## src/rtl/mult_result_mem.sv

```systemverilog
`default_nettype none
// ============================================================================
// mult_result_mem : result store for the multiplier, with per-entry valid bits,
//                   write-first reads, fill counting and sticky error flags.
// Revision 1.0
// ============================================================================
module mult_result_mem #(
    parameter int LOGDEPTH = 6,
    parameter int WIDTH    = 32
) (
    input  logic                clk,
    input  logic                rst_n,
    input  logic                EN_writeMem,
    input  logic [LOGDEPTH-1:0] writeMem_addr,
    input  logic [WIDTH-1:0]    writeMem_val,
    input  logic                EN_readMem,
    input  logic [LOGDEPTH-1:0] readMem_addr,
    output logic [WIDTH-1:0]    readMem_val,
    output logic                readMem_valid,
    input  logic                clr_valid,
    output logic [LOGDEPTH:0]   wr_count,
    output logic                mem_full,
    output logic                err_unwritten,
    output logic                err_overwrite
);

    localparam int               DEPTH   = 1 << LOGDEPTH;
    localparam logic [LOGDEPTH:0] c_one   = {{LOGDEPTH{1'b0}}, 1'b1};
    localparam logic [LOGDEPTH:0] c_depth = {1'b1, {LOGDEPTH{1'b0}}};

    logic [WIDTH-1:0]    r_mem [DEPTH];
    logic [DEPTH-1:0]    r_valid;
    logic [WIDTH-1:0]    r_rd_val;
    logic                r_rd_valid;
    logic [LOGDEPTH:0]   r_wr_count;
    logic                r_err_unw;
    logic                r_err_ovw;

    logic                w_collide;
    logic                w_rd_hit;
    logic [WIDTH-1:0]    w_rd_data;
    logic                w_wr_new;

    // Reads see pre-clear valid bits; a same-address write forwards its data.
    always_comb begin
        w_collide = EN_writeMem && (writeMem_addr == readMem_addr);
        w_rd_hit  = w_collide || r_valid[readMem_addr];
        if (w_collide)
            w_rd_data = writeMem_val;
        else if (r_valid[readMem_addr])
            w_rd_data = r_mem[readMem_addr];
        else
            w_rd_data = '0;
        w_wr_new  = EN_writeMem && (clr_valid || !r_valid[writeMem_addr]);
    end

    always_ff @(posedge clk) begin
        if (rst_n && EN_writeMem)
            r_mem[writeMem_addr] <= writeMem_val;
    end

    always_ff @(posedge clk) begin
        if (!rst_n) begin
            r_valid    <= '0;
            r_rd_val   <= '0;
            r_rd_valid <= 1'b0;
            r_wr_count <= '0;
            r_err_unw  <= 1'b0;
            r_err_ovw  <= 1'b0;
        end else begin
            r_rd_valid <= EN_readMem;
            if (EN_readMem)
                r_rd_val <= w_rd_data;

            // Clear first, then the write lands on the freshly cleared map.
            if (clr_valid)
                r_valid <= '0;
            if (EN_writeMem)
                r_valid[writeMem_addr] <= 1'b1;

            if (clr_valid)
                r_wr_count <= EN_writeMem ? c_one : '0;
            else if (w_wr_new)
                r_wr_count <= r_wr_count + c_one;

            if (clr_valid)
                r_err_ovw <= 1'b0;
            else if (EN_writeMem && r_valid[writeMem_addr])
                r_err_ovw <= 1'b1;

            if (clr_valid)
                r_err_unw <= 1'b0;
            else if (EN_readMem && !w_rd_hit)
                r_err_unw <= 1'b1;
        end
    end

    assign readMem_val   = r_rd_val;
    assign readMem_valid = r_rd_valid;
    assign wr_count      = r_wr_count;
    assign mem_full      = (r_wr_count == c_depth);
    assign err_unwritten = r_err_unw;
    assign err_overwrite = r_err_ovw;

endmodule
`default_nettype wire

```

## config.mk

```make
export PLATFORM = asap7
export DESIGN_NAME = mult_result_mem
export DESIGN_NICKNAME = d
export VERILOG_FILES = /design/src/rtl/mult_result_mem.sv
export SDC_FILE = /design/constraint.sdc
export NUM_CORES = 2
export LEC_CHECK = 0
export BUFFER_PORTS_ARGS = -buffer_cell BUFx2_ASAP7_75t_R
export CORE_ASPECT_RATIO = 1.1
export CORE_MARGIN = 1
export CORE_UTILIZATION = 45
export CORNER = BC
export DETAILED_ROUTE_END_ITERATION = 6
export GPL_TIMING_DRIVEN = 0
export PLACE_DENSITY = 0.72
export SETUP_SLACK_MARGIN = 5.0
export SYNTH_ARGS = -nofsm -noshare
export SYNTH_HDL_FRONTEND = slang
export SYNTH_SLANG_ARGS = --single-unit
export TNS_END_PERCENT = 100
```

## constraint.sdc

```tcl
# times in ps, capacitances in fF
create_clock -name clk -period 340 [get_ports clk]
set_clock_uncertainty 15 [all_clocks]
set_input_delay 34 -clock clk [delete_from_list [all_inputs] [get_ports clk]]
set_output_delay 34 -clock clk [all_outputs]
set_load 1 [all_outputs]
```

==> results list <==
- CTS tree: done
* Global-route track usage on M2: 41.3%
- In this run the power density over the cells is 17300 nW/µm².
- The H-tree was split into 3 levels.
* WL final: 67900 µm
- For this run, the number of Yosys warnings is 1.
* Reg power frac: 47.6%
* Total power after layout: 26600 µW
- Buffers placed on the I/O ports in this run total 80.
- In the routed layout, each cell is associated on average with a via count of 10.2.
* Reg clk slew, reported paths: 24 ps
* Die footprint: 3420 µm²
* Static leakage: 0.961 µW
- Clock network power share: 33.5%
* Kind of capture point of the worst setup path: flip-flop
- Peak supply drop: 11.1 mV
* Biggest fanout along the worst timing path: 10
- The first detailed-routing pass ran for 7 iterations.
* Post-synthesis to final-layout area growth: 7.19%
- Diodes inserted: 0
- Adding up every negative setup slack in the final design gives 0 ps.
* Antenna Nets Post-Route: 0
- Post-route core utilization: 48.4%
- The detailed router finished its first iteration with 4129 violations.
- Setup slack on the worst reg-to-reg path comes out at 26 ps.
- Summing every instance area after synthesis gives 1440 µm².
- Global routing finished with a remaining overflow of 0.
- Measured against its own limit, the worst slew margin works out to 42.3%.
* Insertion delay of the later-clocked pin in the worst-skew pair: 104 ps
- Number of violations of the max-capacitance limit: 0
* Library cell used as clock root buffer: BUFx16f
* Relative contribution of combinational cells to total power: 18.9%
- Internal power: 19200 µW
- Data on the critical path arrives at its endpoint at approximately 410 ps.
* Fill cells: 15181
- Maximum buffer depth of the clock tree: 3
* Worst Setup Start Kind: input pin
- For this run, design rule violations remaining after detail routing come to 0.
- Standard-cell row count: 219
- Required arrival time at the worst endpoint: 413 ps
- At the end of routability-driven placement, the weighted congestion stood at 0.791.
- Horizontal die dimension: between 50 and 60 µm
* Count of boundary I/O pins: between 90 and 100
* Commonest cells after routing, fill and taps aside: AO21x1 (2399), DFFHQNx1 (2154), NOR2x1 (2073)
- M3 routing resource usage after global routing: 39.7%
* Via count of the first global-routing pass: 99130
* Worst slack at placement: -81.0 ps
- The count of endpoints failing hold in the final timing report was 0.
- Number of standard cells after synthesis: around 11000
- Sequential cells were found to cover a little over two fifths of the synthesized design area.
- Final Hold Slack: 17.3 ps
- The critical path is of the input pin to flip-flop type.
- Hold Path Class: input pin to flip-flop
- Counting every sink on the clock net gives between 2000 and 2500.
- The run finished with clean final reports.
* Number of buffers added for setup after CTS: 0
* Global-route wire length before repair: 85300 µm
- Global routing used between 10% and 20% of the available M4 tracks.
- Total global-route track usage: 22.7%
- The initial utilization of the core area, before any placement, comes to between 40% and 50%.
* Vert. Die Dim: about 61 µm
* Nets in the synthesized netlist: 11212
* RSZ-0062 raised after global routing: no
* HPWL reported at the end of detailed placement: a little under 50000 µm
* Switching portion of total power: 27.6%
- In the post-route analysis, the smallest setup slack over all paths is approximately 2.8 ps.
- Dividing the synthesized area by the synthesized cell count gives 0.129 µm².
- After layout, the minimum clock period comes to between 300 and 400 ps.
* Highest achievable clock rate: approximately 3000 MHz
* Post-layout net count: 11611
- Slew Viols, Final: 0
- The number of clock buffers added by TritonCTS is 108.
- In this run the power spent charging and discharging nets is approximately 7300 µW.
- At the pin with the least slew margin, the transition time is 185 ps.
- Post-DR wirelength/cell: 5.52 µm
- The post-route netlist has a little over a quarter of its cells at a drive strength greater than 1.
- Synthesized flop and latch total: ~2200
- Most frequent standard cell in the layout excluding fill and tap cells: AO21x1
* Largest net degree at the start of global routing: 28
* Distinct cell type count after synthesis: 38
- Setup violations remaining at the end of the flow were counted as 0.
- Top Usage Layer GRT: M2
* Post-route fraction of the period consumed by the critical path: between 90% and 100%
* Routed vias: 126079
- The core region is about 3200 µm².
-- cell families (layout without fill, tap and decap cells) --
family / count (synthesis) / after routing / share of synthesized area (%)
AO/OA/AOI/OAI: 3668 / 3668 / 26.1
AND/OR/NAND/NOR: 3608 / 3608 / 22.2
flip-flops: 2154 / 2154 / 43.7
buffers and inverters: 1727 / 2219 / 7.89
XOR/XNOR: 6 / 6 / 0.0670
-- power groups by stage --
stage,combinational (µW),clock (µW),sequential (µW)
final,5030,8910,12600
after global routing,5050,8990,12700
after CTS,4830,8720,12600
after detailed placement,4750,0,12900
after global placement,4700,0,12900
after floorplan,3830,0,12800
-- state kept, by name, summed over array words and instances, names as in the netlist --
register / cells
r_valid: 64
readMem_val: 32
wr_count: 7
readMem_valid: 1
err_unwritten: 1
err_overwrite: 1
r_mem: 2048
-- area by class of cell --
cell class / instances / area, µm² / area share (%)
Buffer: 1135 / 87.4 / 5.68
Inverter: 592 / 25.9 / 1.69
Clock inverter: 56 / 6.87 / 0.446
Clock buffer: 147 / 56.1 / 3.64
Multi-Input combinational cell: 7282 / 694 / 45.1
Timing Repair Buffer: 289 / 21.1 / 1.37
Sequential cell: 2154 / 628 / 40.8
Tap cell: 659 / 19.2 / 1.25
-- through the flow --
stage                     cell area [µm²]  cells
after detailed placement             1460  11902
after global routing                 1540  12314
after global placement               1460  11902
after CTS                            1540  12314
after floorplan                      1440  11163
final                                1540  12314
-- layer usage --
| layer | wire [µm] | vias to the layer above |
|---|---|---|
| M7 | 13 | - |
| M6 | 748 | 26 |
| M5 | 7040 | 706 |
| M4 | 16300 | 3917 |
| M3 | 27500 | 17503 |
| M2 | 16300 | 65659 |
| M1 | - | 38268 |
-- final timing paths --
| check | from | end | cells after the start |
|---|---|---|---|
| setup reg to reg | r_valid[27] | readMem_val[16] | 10 |
| setup / recovery | readMem_addr[1] | readMem_val[0] | 11 |
| hold reg to reg | err_overwrite | err_overwrite | 2 |
| hold / removal | writeMem_val[24] | r_mem[3][24] | 5 |
-- critical path: stages --
cell      delay (ps)
BUFx4f            15
INVx2             23
BUFx3             27
BUFx3             40
BUFx2             44
AOI211x1          36
OA33x2            37
AO32x1            43
OR4x1             31
OA211x2           26
BUFx2             14
-- Yosys cell counts, drive strengths merged --
master,count,area [µm²]
OR2,273,23.9
OA31,1,0.219
AND2,241,21.1
AO32,34,3.97
AO221,21,3.06
AO33,44,6.42
AO21,2399,210
INV,592,25.9
AO31,7,1.63
NOR2,2074,181
OR5,24,2.80
OA33,55,8.02
OA221,5,1.17
OR4,160,16.3
AOI211,203,35.5
OAI21,73,8.51
OA22,3,0.437
DFFHQN,2154,628
AOI21,4,0.467
XNOR2,6,0.962
OA21,43,4.39
AND3,101,8.84
OAI22,1,0.146
BUF,1135,87.4
OA211,771,89.9
NAND2,706,61.8
AND5,1,0.117
AOI221,2,0.408
AND4,12,1.22
AO222,2,0.350
OR3,16,1.40
-- repair_timing --
action	in CTS	in global routing
endpoints found under the hold margin	967	0
gates resized for setup	0	1
hold buffers	209	0
setup endpoints to repair	0	1
(Power assumes the default switching activity.)
